--- config.mk ---
export PLATFORM = ihp-sg13g2
export DESIGN_NAME = alarm_ctrl_flat
export DESIGN_NICKNAME = d
export VERILOG_FILES = /design/src/rtl/alarm_ctrl_if.sv /design/src/rtl/alarm_ctrl.sv /design/src/flat_wrapper.sv
export SDC_FILE = /design/constraint.sdc
export NUM_CORES = 1
export LEC_CHECK = 0
export BUFFER_PORTS_ARGS = -buffer_cell sg13g2_buf_2
export CORE_UTILIZATION = 40
export CTS_CLUSTER_DIAMETER = 80
export CTS_CLUSTER_SIZE = 6
export DETAILED_ROUTE_END_ITERATION = 7
export PLACE_DENSITY = 0.58
export RECOVER_POWER = 25
export SKIP_LAST_GASP = 1
export SLEW_MARGIN = 20
export SYNTH_ARGS = -nofsm -noshare
export SYNTH_HDL_FRONTEND = slang
export SYNTH_SLANG_ARGS = --single-unit
export TNS_END_PERCENT = 10
--- constraint.sdc ---
create_clock -name mclk -period 1 [get_ports mclk]
set_input_delay 0.2 -clock mclk [delete_from_list [all_inputs] [get_ports mclk]]
set_output_delay 0.2 -clock mclk [all_outputs]
set_load 0.01 [all_outputs]
--- src/rtl/alarm_ctrl_if.sv ---
// Signal bundle between the comparator/button/seconds stages and the alarm controller.
// The master side drives the strobes and the match flag; the slave side drives the buzzer and lamps.
interface alarm_ctrl_if;
    logic       sec_tick;
    logic       equal;
    logic       stop;
    logic       snooze;
    logic       buzz;
    logic       ringing;
    logic       snoozing;
    logic [1:0] snooze_cnt;

    modport master (
        output sec_tick, equal, stop, snooze,
        input  buzz, ringing, snoozing, snooze_cnt
    );

    modport slave (
        input  sec_tick, equal, stop, snooze,
        output buzz, ringing, snoozing, snooze_cnt
    );
endinterface

--- src/rtl/alarm_ctrl.sv ---
// Alarm sequencer: rings on a rising comparator match, handles snooze/stop and auto-timeout.
// All outputs are registered, so every output reacts one mclk cycle after its cause.
module alarm_ctrl #(
    parameter int unsigned RING_SEC   = 60,
    parameter int unsigned SNOOZE_SEC = 300,
    parameter int unsigned MAX_SNOOZE = 3
) (
    input  logic         mclk,
    input  logic         rst_n,
    alarm_ctrl_if.slave  bus
);
    localparam int unsigned RW = $clog2(RING_SEC);
    localparam int unsigned SW = $clog2(SNOOZE_SEC);
    localparam logic [RW-1:0] RING_LAST   = RW'(RING_SEC - 1);
    localparam logic [SW-1:0] SNOOZE_LAST = SW'(SNOOZE_SEC - 1);
    localparam logic [1:0]    SNZ_LIMIT   = 2'(MAX_SNOOZE);

    typedef enum logic [1:0] {IDLE, RING, SNOOZE} state_t;

    state_t        state;
    logic          equal_q;
    logic [RW-1:0] ring_t;
    logic [SW-1:0] snz_t;
    logic          beep;
    logic          trig;

    assign trig = bus.equal & ~equal_q;

    // Priority inside each state: stop, then snooze, then the tick-driven step.
    always_ff @(posedge mclk or negedge rst_n) begin
        if (!rst_n) begin
            state          <= IDLE;
            equal_q        <= 1'b1;
            ring_t         <= '0;
            snz_t          <= '0;
            beep           <= 1'b0;
            bus.buzz       <= 1'b0;
            bus.ringing    <= 1'b0;
            bus.snoozing   <= 1'b0;
            bus.snooze_cnt <= '0;
        end else begin
            equal_q <= bus.equal;
            case (state)
                IDLE: begin
                    if (trig) begin
                        state          <= RING;
                        ring_t         <= '0;
                        beep           <= 1'b1;
                        bus.buzz       <= 1'b1;
                        bus.ringing    <= 1'b1;
                        bus.snooze_cnt <= '0;
                    end
                end
                RING: begin
                    if (bus.stop) begin
                        state       <= IDLE;
                        ring_t      <= '0;
                        beep        <= 1'b0;
                        bus.buzz    <= 1'b0;
                        bus.ringing <= 1'b0;
                    end else if (bus.snooze && (bus.snooze_cnt < SNZ_LIMIT)) begin
                        state          <= SNOOZE;
                        ring_t         <= '0;
                        snz_t          <= '0;
                        beep           <= 1'b0;
                        bus.buzz       <= 1'b0;
                        bus.ringing    <= 1'b0;
                        bus.snoozing   <= 1'b1;
                        bus.snooze_cnt <= bus.snooze_cnt + 2'd1;
                    end else if (bus.sec_tick) begin
                        if (ring_t == RING_LAST) begin
                            state       <= IDLE;
                            ring_t      <= '0;
                            beep        <= 1'b0;
                            bus.buzz    <= 1'b0;
                            bus.ringing <= 1'b0;
                        end else begin
                            ring_t   <= ring_t + 1'b1;
                            beep     <= ~beep;
                            bus.buzz <= ~beep;
                        end
                    end
                end
                SNOOZE: begin
                    if (bus.stop) begin
                        state          <= IDLE;
                        snz_t          <= '0;
                        bus.snoozing   <= 1'b0;
                        bus.snooze_cnt <= '0;
                    end else if (bus.sec_tick) begin
                        if (snz_t == SNOOZE_LAST) begin
                            state        <= RING;
                            snz_t        <= '0;
                            ring_t       <= '0;
                            beep         <= 1'b1;
                            bus.buzz     <= 1'b1;
                            bus.ringing  <= 1'b1;
                            bus.snoozing <= 1'b0;
                        end else begin
                            snz_t <= snz_t + 1'b1;
                        end
                    end
                end
                default: begin
                    state        <= IDLE;
                    bus.buzz     <= 1'b0;
                    bus.ringing  <= 1'b0;
                    bus.snoozing <= 1'b0;
                end
            endcase
        end
    end
endmodule

--- src/flat_wrapper.sv ---
// flat-port wrapper written by rule: the top's interface ports become plain ports
module alarm_ctrl_flat 
#(
    parameter int unsigned RING_SEC   = 60,
    parameter int unsigned SNOOZE_SEC = 300,
    parameter int unsigned MAX_SNOOZE = 3
)
  (mclk, rst_n, bus_sec_tick, bus_equal, bus_stop, bus_snooze, bus_buzz, bus_ringing, bus_snoozing, bus_snooze_cnt);
  alarm_ctrl_if bus_i ();
  input  logic mclk;
  input  logic rst_n;
  input wire logic [$bits(bus_i.sec_tick)-1:0] bus_sec_tick;
  input wire logic [$bits(bus_i.equal)-1:0] bus_equal;
  input wire logic [$bits(bus_i.stop)-1:0] bus_stop;
  input wire logic [$bits(bus_i.snooze)-1:0] bus_snooze;
  output wire logic [$bits(bus_i.buzz)-1:0] bus_buzz;
  output wire logic [$bits(bus_i.ringing)-1:0] bus_ringing;
  output wire logic [$bits(bus_i.snoozing)-1:0] bus_snoozing;
  output wire logic [$bits(bus_i.snooze_cnt)-1:0] bus_snooze_cnt;
  assign bus_i.sec_tick = bus_sec_tick;
  assign bus_i.equal = bus_equal;
  assign bus_i.stop = bus_stop;
  assign bus_i.snooze = bus_snooze;
  assign bus_buzz = bus_i.buzz;
  assign bus_ringing = bus_i.ringing;
  assign bus_snoozing = bus_i.snoozing;
  assign bus_snooze_cnt = bus_i.snooze_cnt;
  alarm_ctrl #(.RING_SEC(RING_SEC), .SNOOZE_SEC(SNOOZE_SEC), .MAX_SNOOZE(MAX_SNOOZE)) u_core (.mclk(mclk), .rst_n(rst_n), .bus(bus_i));
endmodule
==> results.cfg, run 1 <==
[run_status]
outcome = finished with violations
violations = negative setup slack

[die]
num_rows = 20
dieWidth_um = 114
start_util_pct = 42.0
n_tap_cell = 0
core_area_mm2 = 0.00595
dieHeight_um = 114
dieArea_mm2 = 0.0130
pin_count = 11

[synthesis]
synthXorXnorAreaFrac_pct = 0
synth_cell_types = 29
synth.largest_area_cell = dfrbpq_1
synth.avg_cell_area_um2 = 14.9
synth_cells = 168
synth_top_area_share_pct = 47.0
synth_comb_area_leader = simple AND/OR/NAND/NOR gates
muxShareOfSynthArea_pct = 0.725
synth_nets = 174
synth_seq_area_share_pct = 47.0
syn_area_mm2 = 0.00250
synth-seq-cells = 24
synth_compound_area_share_pct = 21.6
yosysWarnings = 1
yosys.area_share.simple_pct = 25.9
ys_top_cells_by_area = dfrbpq_1 47%, o21ai_1 9.8%, nand2_1 5.8%

[grt]
antenna_found_initial = 0
metal3_usage_pct = 8.79
grt_max_degree = 9
grt_pass1_wl_um = 8550
grt_busiest_layer = Metal2
metal2_usage_pct = 15.4
grt_use_total_pct = 5.84
grt_pass1_vias = 1473
grt_overflow = 0
metal4_usage_pct = 0

[setup_path]
crit_required_ps = 1070
r2r_slack_ps = -30
crit_family = simple AND/OR/NAND/NOR gates
crit_fanout = 4
timing.rr.start = u_core.state[0]$_DFFE_PN0P_
endpoint_kind = flip-flop
worstPathBufferInverterCount = 2
setup.worst_path.start = u_core.state[0]$_DFFE_PN0P_
path_cells = nor2b_2 > buf_1 > nand2_2 > buf_2 > a221oi_1 > nand2_1 > a22oi_1
r2r_end = u_core.bus.ringing$_DFFE_PN0P_
arrival_ps = 1100
critical_path_class = flip-flop to flip-flop
reg2reg_depth = 7
start_kind = flip-flop
cp_slowest_stage_delay_ps = 200
slowest_stage = dfrbpq_2

[hold_path]
min_path_cells = 2
hp-class = input port to flip-flop
min_to = u_core.equal_q$_DFF_PN1_
min_from = bus_equal

[timing]
fin_crit_sh_pct = 103
slew_headroom_pct = 90.8
finalSetupViolCount = 8
drv_fanout = 0
grt_setup_unrepaired = true
final-max-slew-violation-count = 0
max_freq_mhz = 975
hold_viol = 0
setup_slack_ps = -26.1
tightest_slew_ps = 230
clock_skew_ps = 3.44
period_minus_slack_ps = 1030

[pwr]
power_density_mw_per_mm2 = 796
peakVddDrop_mv = 10.4
power.total_mw = 2.49
power.leakage_nw = 186

[clock_network]
clock_path_buffers = 2
htree_levels = 2
ctsHoldBuffers = 0
cts_root_buffer = buf_4
cts_buffers = 5
cts.sinks = 24
clkTransAtPathRegs_ps = 50
clock_latency_ps = 190
cts_tree = built

[routing]
antenna_left = 0
vias = 1429
viasPerCell = 5.98
totalWireLength_um = 4940
post-route-drc-count = 0
firstDrtPassIters = 4
drt-initial-drc-count = 75
detail_route.wl_per_cell_um = 20.7

[layout]
utilization_pct = 52.5
final_cell_mix = 52 x buf_1, 27 x o21ai_1, 23 x dfrbpq_1, 16 x nand2_1, 16 x buf_2
syn_to_final_growth_pct = 24.9
insertedDiodeCount = 0
fillerInstances = 366
fin_nets = 247
final_common_cell = buf_1
drive_above_1_share_pct = 15.5
finalNonFillerCells = 239

[job]
max_cap_viol_count = 0

[placement]
post-place-ws_ps = -59.0
place_congestion = 0.470
hpwl_um = 3820
place.port_buffers = 10
dp.cells = 225
[worst max-delay path by stage]
stage	end	slack, ps	cells past startpoint
floorplan	u_core.snz_t[2]$_DFFE_PN0P_	-6	6
global placement	u_core.ring_t[2]$_DFFE_PN0P_	-50	5
detailed placement	u_core.snz_t[1]$_DFFE_PN0P_	-60	6
CTS	u_core.ring_t[5]$_DFFE_PN0P_	-30	5
global route	u_core.snz_t[2]$_DFFE_PN0P_	-130	6
finish	u_core.bus.ringing$_DFFE_PN0P_	-30	7
[metrics by stage]
step / instance area (um2) / hold slack [ps] / setup TNS [ps]
floorplan: 2510 / 251 / -6.10
global placement: 2940 / 277 / -203
detailed placement: 2940 / 281 / -489
CTS: 3090 / 120 / -280
global route: 3130 / 138 / -1780
finish: 3130 / 140 / -122
[worst reg2reg max path, stage delays in order (launching register included)]
cell and delay (ps):
dfrbpq_2 200, nor2b_2 120, buf_1 100, nand2_2 60, buf_2 90, a221oi_1 150
nand2_1 100, a22oi_1 80
[final cells by class]
type / count / area (um2) / share of cell area [%]
clock buffer: 5 / 72.6 / 2.32
sequential: 24 / 1180 / 37.7
inverter: 13 / 76.2 / 2.44
timing repair buffer: 70 / 561 / 17.9
multi-input combinational: 127 / 1240 / 39.6
[registers in the layout (all words and copies together) (netlist names)]
name and count:
u_core.equal_q 1, u_core.state 2, u_core.ring_t 6, u_core.bus.snooze_cnt 2
u_core.snz_t 9, u_core.bus.snoozing 1, u_core.beep 1, u_core.bus.ringing 1
u_core.bus.buzz 1
[cells by family (layout without fill, tap and decap cells)]
kind of cell / count (synthesis) / count (layout)
AND/OR/NAND/NOR: 71 / 71
AO/OA/AOI/OAI: 55 / 55
flip-flops: 24 / 24
buffers and inverters: 17 / 88
multiplexers: 1 / 1
[Yosys cell counts (all sizes together)]
cell type,n
nor2b,4
nor3,7
nand3b,1
dfrbpq,24
nor4,3
mux2,1
o21ai,27
a21o,5
nand2,20
or3,4
a221oi,1
nand2b,3
nand4,3
and3,2
a22oi,10
or2,2
and2,4
nor2,11
buf,4
a21oi,12
nand3,7
inv,13
[power by group]
part / switching (mW) / total (mW) / internal (mW)
combinational: 0.280 / 0.530 / 0.251
clock: 0.209 / 0.393 / 0.185
sequential: 0.0671 / 1.56 / 1.50
total: 0.555 / 2.49 / 1.93
[layer usage]
metal / up-vias / routed length [um] / part of all wire [%]
Metal1: 761 / - / -
Metal2: 641 / 2620 / 53
Metal3: 27 / 2180 / 44
Metal4: 0 / 136 / 2.8
Metal5: - / 0 / 0
[timing repair]
| item | in CTS | in global routing |
|---|---|---|
| setup buffers | 7 | 2 |
| pin swaps | 7 | 11 |
| setup endpoints to repair | 18 | 21 |
| resized for setup | 8 | 5 |
| cloned | 0 | 0 |
Power figures use the tool's default switching activity.
==> run 2, diff against run 1 <==
PLACE_DENSITY = 0.56   (was 0.58)
clock period = 1.2 ns   (was 1 ns; I/O delays follow)
==> results.cfg, run 2 (synthesis gave the netlist of run 1 again) <==
[run_status]
outcome = complete, no violations

[routing]
viasPerCell = 6.47
wl_metal4_um = 72
vias = 1293
antenna_left = 0
drt-initial-drc-count = 71
firstDrtPassIters = 4
routed-wl-metal3_um = 2160
detail_route.wl_per_cell_um = 22.7
top_layer = Metal4
totalWireLength_um = 4550
drt-metal2-wl_um = 2310
post-route-drc-count = 0

[layout]
final_common_cell = o21ai_1
syn_to_final_growth_pct = 10.7
fin_nets = 208
drive_above_1_share_pct = 10.0
fillerInstances = 386
largest_register_ffs = 9
final_cell_mix = 27 x o21ai_1, 24 x dfrbpq_1, 21 x buf_1, 20 x nand2_1
largestRegisters = u_core.snz_t x9, u_core.ring_t x6
layout.area.seq_mm2 = 0.00118
regMostFlops = u_core.snz_t
multi_input_area_mm2 = 0.00121
insertedDiodeCount = 0

[timing]
tightest_slew_ps = 222
grt_setup_unrepaired = true
slew_headroom_pct = 91.2
fin_hold_ws_ps = 180
hold_viol = 0
fin_crit_sh_pct = 92.5
period_minus_slack_ps = 1110
clock_skew_ps = 2.83
finalSetupViolCount = 0
drv_fanout = 0
final-max-slew-violation-count = 0
max_freq_mhz = 901

[job]
max_cap_viol_count = 0

[setup_path]
critical_path_class = flip-flop to flip-flop
reg2reg_depth = 5
arrival_ps = 1190
endpoint_kind = flip-flop
start_kind = flip-flop
crit_required_ps = 1280
crit_fanout = 4

[die]
num_rows = 20
core_area_mm2 = 0.00595
dieArea_mm2 = 0.0130
pin_count = 11
start_util_pct = 42.0
dieHeight_um = 114
dieWidth_um = 114
n_tap_cell = 0

[clock_network]
cts_tree = built
clkTransAtPathRegs_ps = 50
cts_root_buffer = buf_4
cts.sinks = 24
htree_levels = 2
ctsResizeCount = 0
clock_latency_ps = 190
cts_buffers = 5
clock_path_buffers = 2

[grt]
grt_use_total_pct = 5.34
grt_pass1_vias = 1349
grt_max_degree = 9
antenna_found_initial = 0
grt_overflow = 0
grt_pass1_wl_um = 7600

[pwr]
power_density_mw_per_mm2 = 719
power.total_mw = 1.99
peakVddDrop_mv = 6.36
power.leakage_nw = 204

[placement]
place_congestion = 0.455
place.port_buffers = 10
hpwl_um = 3510

[hold_path]
hp-class = input port to flip-flop
min_path_cells = 2
-- run 2: cell count changes in the layout (fill, tap and decap cells not counted), moves of 4 or more --
cell | before | now
buf_2 | 16 | 10
nand2_1 | 16 | 20
buf_1 | 52 | 21
nand2_2 | 4 | 0
-- run 2: path summary, 6_finish.rpt --
check / startpoint / to / slack, ps
setup / recovery: u_core.snz_t[3]$_DFFE_PN0P_ / u_core.ring_t[2]$_DFFE_PN0P_ / 90
hold / removal: bus_equal / u_core.equal_q$_DFF_PN1_ / 180
setup reg to reg: u_core.snz_t[3]$_DFFE_PN0P_ / u_core.ring_t[2]$_DFFE_PN0P_ / 90
hold reg to reg: u_core.bus.buzz$_DFFE_PN0P_ / u_core.bus.buzz$_DFFE_PN0P_ / 290
max in group asynchronous: rst_n / u_core.ring_t[1]$_DFFE_PN0P_ / 540
min in group asynchronous: rst_n / u_core.snz_t[4]$_DFFE_PN0P_ / 370
-- run 2: area by class of cell --
type / instances / area share, %
multi-input cells: 127 / 43.5
inverters: 13 / 2.62
flip-flops and latches: 24 / 42.4
clock buffers: 5 / 2.62
repair buffers: 31 / 8.78
-- run 2: report_power, final --
group          switching, mW  internal, mW
clock network          0.175         0.154
logic                  0.203         0.152
registers             0.0610          1.25
total                  0.439          1.55
-- run 2: layer usage --
layer,vias to the layer above,global-route usage (%)
Metal1,682,-
Metal3,16,9.38
Metal5,-,0
Metal2,595,12.3
Metal4,0,0
-- run 2: critical path, cell delays in order (launching register included) --
cell      delay [ps]
dfrbpq_1         220
nand2_1          110
nor4_2           230
a21o_1           190
nand2_1          110
a21o_1           150
-- run 2: stage by stage --
step / instances / setup TNS [ps] / setup WS, ps / instance area (um2) / util (%)
CTS: 199 / 0 / 90.7 / 2770 / 46.5
detailed placement: 194 / 0 / 71.4 / 2690 / 45.2
floorplan: 168 / 0 / 147 / 2500 / -
global placement: 194 / 0 / 92.4 / 2690 / 45.2
finish: 200 / 0 / 90.2 / 2770 / 46.6
global route: 200 / -65.5 / -26.6 / 2770 / 46.6
-- run 2: repair_timing --
item / 4_1_cts / 5_1_grt
endpoints found under the setup margin: 0 / 7
endpoints found under the hold margin: 0 / 0
hold buffers: 0 / 0
setup buffers: 0 / 1
==> run 3, diff against run 2 <==
GPL_TIMING_DRIVEN = 0   (was default)
==> results.cfg, run 3 (synthesis gave the netlist of run 1 again) <==
[die]
dieArea_mm2 = 0.0130
dieHeight_um = 114
pin_count = 11
core_area_mm2 = 0.00595
num_rows = 20
start_util_pct = 42.0
dieWidth_um = 114
n_tap_cell = 0

[pwr]
power_density_mw_per_mm2 = 723
clkPwrFrac_pct = 16.1
p_sw_mw = 0.444
peakVddDrop_mv = 4.21
swShare_pct = 22.0
power_frac_seq_pct = 65.0
power.leakage_nw = 206
power.total_mw = 2.02
p_int_mw = 1.57
pwr-share-comb_pct = 18.9

[layout]
fin_nets = 205
multi_input_area_mm2 = 0.00122
final_cell_mix = 27 x o21ai_1, 23 x dfrbpq_1, 19 x nand2_1, 14 x buf_1, 13 x buf_2
final_common_cell = o21ai_1
fillerInstances = 366
finalNonFillerCells = 197
utilization_pct = 46.9
insertedDiodeCount = 0
largest_register_ffs = 9
syn_to_final_growth_pct = 11.5
drive_above_1_share_pct = 14.7
largestRegisters = u_core.snz_t x9, u_core.ring_t x6
final_area_mm2 = 0.00279
regMostFlops = u_core.snz_t
layout.area.seq_mm2 = 0.00118

[hold_path]
hp-class = input port to flip-flop
min_from = bus_equal

[timing]
tightest_slew_ps = 223
clock_skew_ps = 4.05
max_freq_mhz = 865
hold_viol = 0
fin_hold_ws_ps = 193
fin_crit_sh_pct = 96.4
setup_slack_ps = 43.5
final-max-slew-violation-count = 0
fin_setup_tns_ps = 0
slew_headroom_pct = 91.1
finalSetupViolCount = 0
drv_fanout = 0
period_minus_slack_ps = 1160
grt_setup_unrepaired = true

[clock_network]
ctsHoldBuffers = 0
clock_path_buffers = 2
cts_root_buffer = buf_4
clock_latency_ps = 190
cts.sinks = 24
clkTransAtPathRegs_ps = 50
cts_buffers = 5
htree_levels = 2
cts_tree = built

[setup_path]
r2r_slack_ps = 40
reg2reg_depth = 7
timing.rr.start = u_core.bus.snooze_cnt[0]$_DFFE_PN0P_
crit_end = u_core.snz_t[2]$_DFFE_PN0P_
crit_fanout = 8
start_kind = flip-flop
arrival_ps = 1220
r2r_end = u_core.snz_t[2]$_DFFE_PN0P_
critical_path_class = flip-flop to flip-flop
crit_required_ps = 1260
endpoint_kind = flip-flop
setup.worst_path.start = u_core.bus.snooze_cnt[0]$_DFFE_PN0P_

[grt]
grt_max_degree = 9
grt_pass1_vias = 1362
metal4_usage_pct = 0.370
grt_pass1_wl_um = 7730
grt_overflow = 0
grt_use_total_pct = 5.35
grt_busiest_layer = Metal2
metal3_usage_pct = 8.65
metal2_usage_pct = 12.9
antenna_found_initial = 0

[placement]
dp.cells = 186
place.port_buffers = 9
place_congestion = 0.455
placed_area_mm2 = 0.00265
post-place-ws_ps = -288
hpwl_um = 3410

[routing]
antenna_left = 0
detail_route.wl_per_cell_um = 23.1
post-route-drc-count = 0
viasPerCell = 6.54
firstDrtPassIters = 4
totalWireLength_um = 4550
drt-initial-drc-count = 87
vias = 1289

[job]
max_cap_viol_count = 0

[run_status]
outcome = complete, no violations
run 3: cell count changes in the layout (fill, tap and decap cells not counted):
cell,before,now
nor2_1,11,9
buf_2,10,13
dfrbpq_1,24,23
a21oi_1,12,11
buf_1,21,14
buf_8,0,1
a21oi_2,0,1
nor2_2,0,2
dfrbpq_2,0,1
nand2_1,20,19
nand2_2,0,1
run 3: area by class of cell:
cell class	instances	share of cell area [%]
timing repair buffer	24	7.03
sequential	24	42.2
inverter	13	2.60
buffer	4	1.69
multi-input combinational	127	43.9
clock buffer	5	2.60
run 3: how the worst min path moves through the flow:
stage          slack (ps)                           end  cells past startpoint
2_1_floorplan         270  u_core.ring_t[5]$_DFFE_PN0P_                      2
3_5_place_dp          280   u_core.bus.buzz$_DFFE_PN0P_                      2
3_3_place_gp          280   u_core.bus.buzz$_DFFE_PN0P_                      2
4_1_cts               160      u_core.equal_q$_DFF_PN1_                      2
6_report              190      u_core.equal_q$_DFF_PN1_                      2
5_1_grt               200      u_core.equal_q$_DFF_PN1_                      2
run 3: metal layers:
layer / wire [um] / part of all wire, % / vias up
Metal3: 2110 / 46 / 28
Metal4: 188 / 4.1 / 0
Metal5: 0 / 0 / -
Metal1: - / - / 675
Metal2: 2260 / 50 / 586
run 3: what timing repair did:
action,CTS,global route
resized for setup,2,6
setup buffers,5,1
endpoints found under the setup margin,13,17
pin swaps,2,1
run 3: power by group through the flow:
stage,sequential [mW],combinational [mW],clock [mW]
6_report,1.31,0.381,0.325
5_1_grt,1.32,0.427,0.369
4_1_cts,1.31,0.373,0.339
3_5_place_dp,1.32,0.352,0
3_3_place_gp,1.32,0.335,0
2_1_floorplan,1.32,0.212,0
run 3: worst max-delay path, cell delays in order, from the launching register on:
cell	delay (ps)
dfrbpq_1	210
nand2_1	90
nand4_1	170
and2_2	150
buf_8	80
buf_2	110
or3_1	140
a21oi_1	70
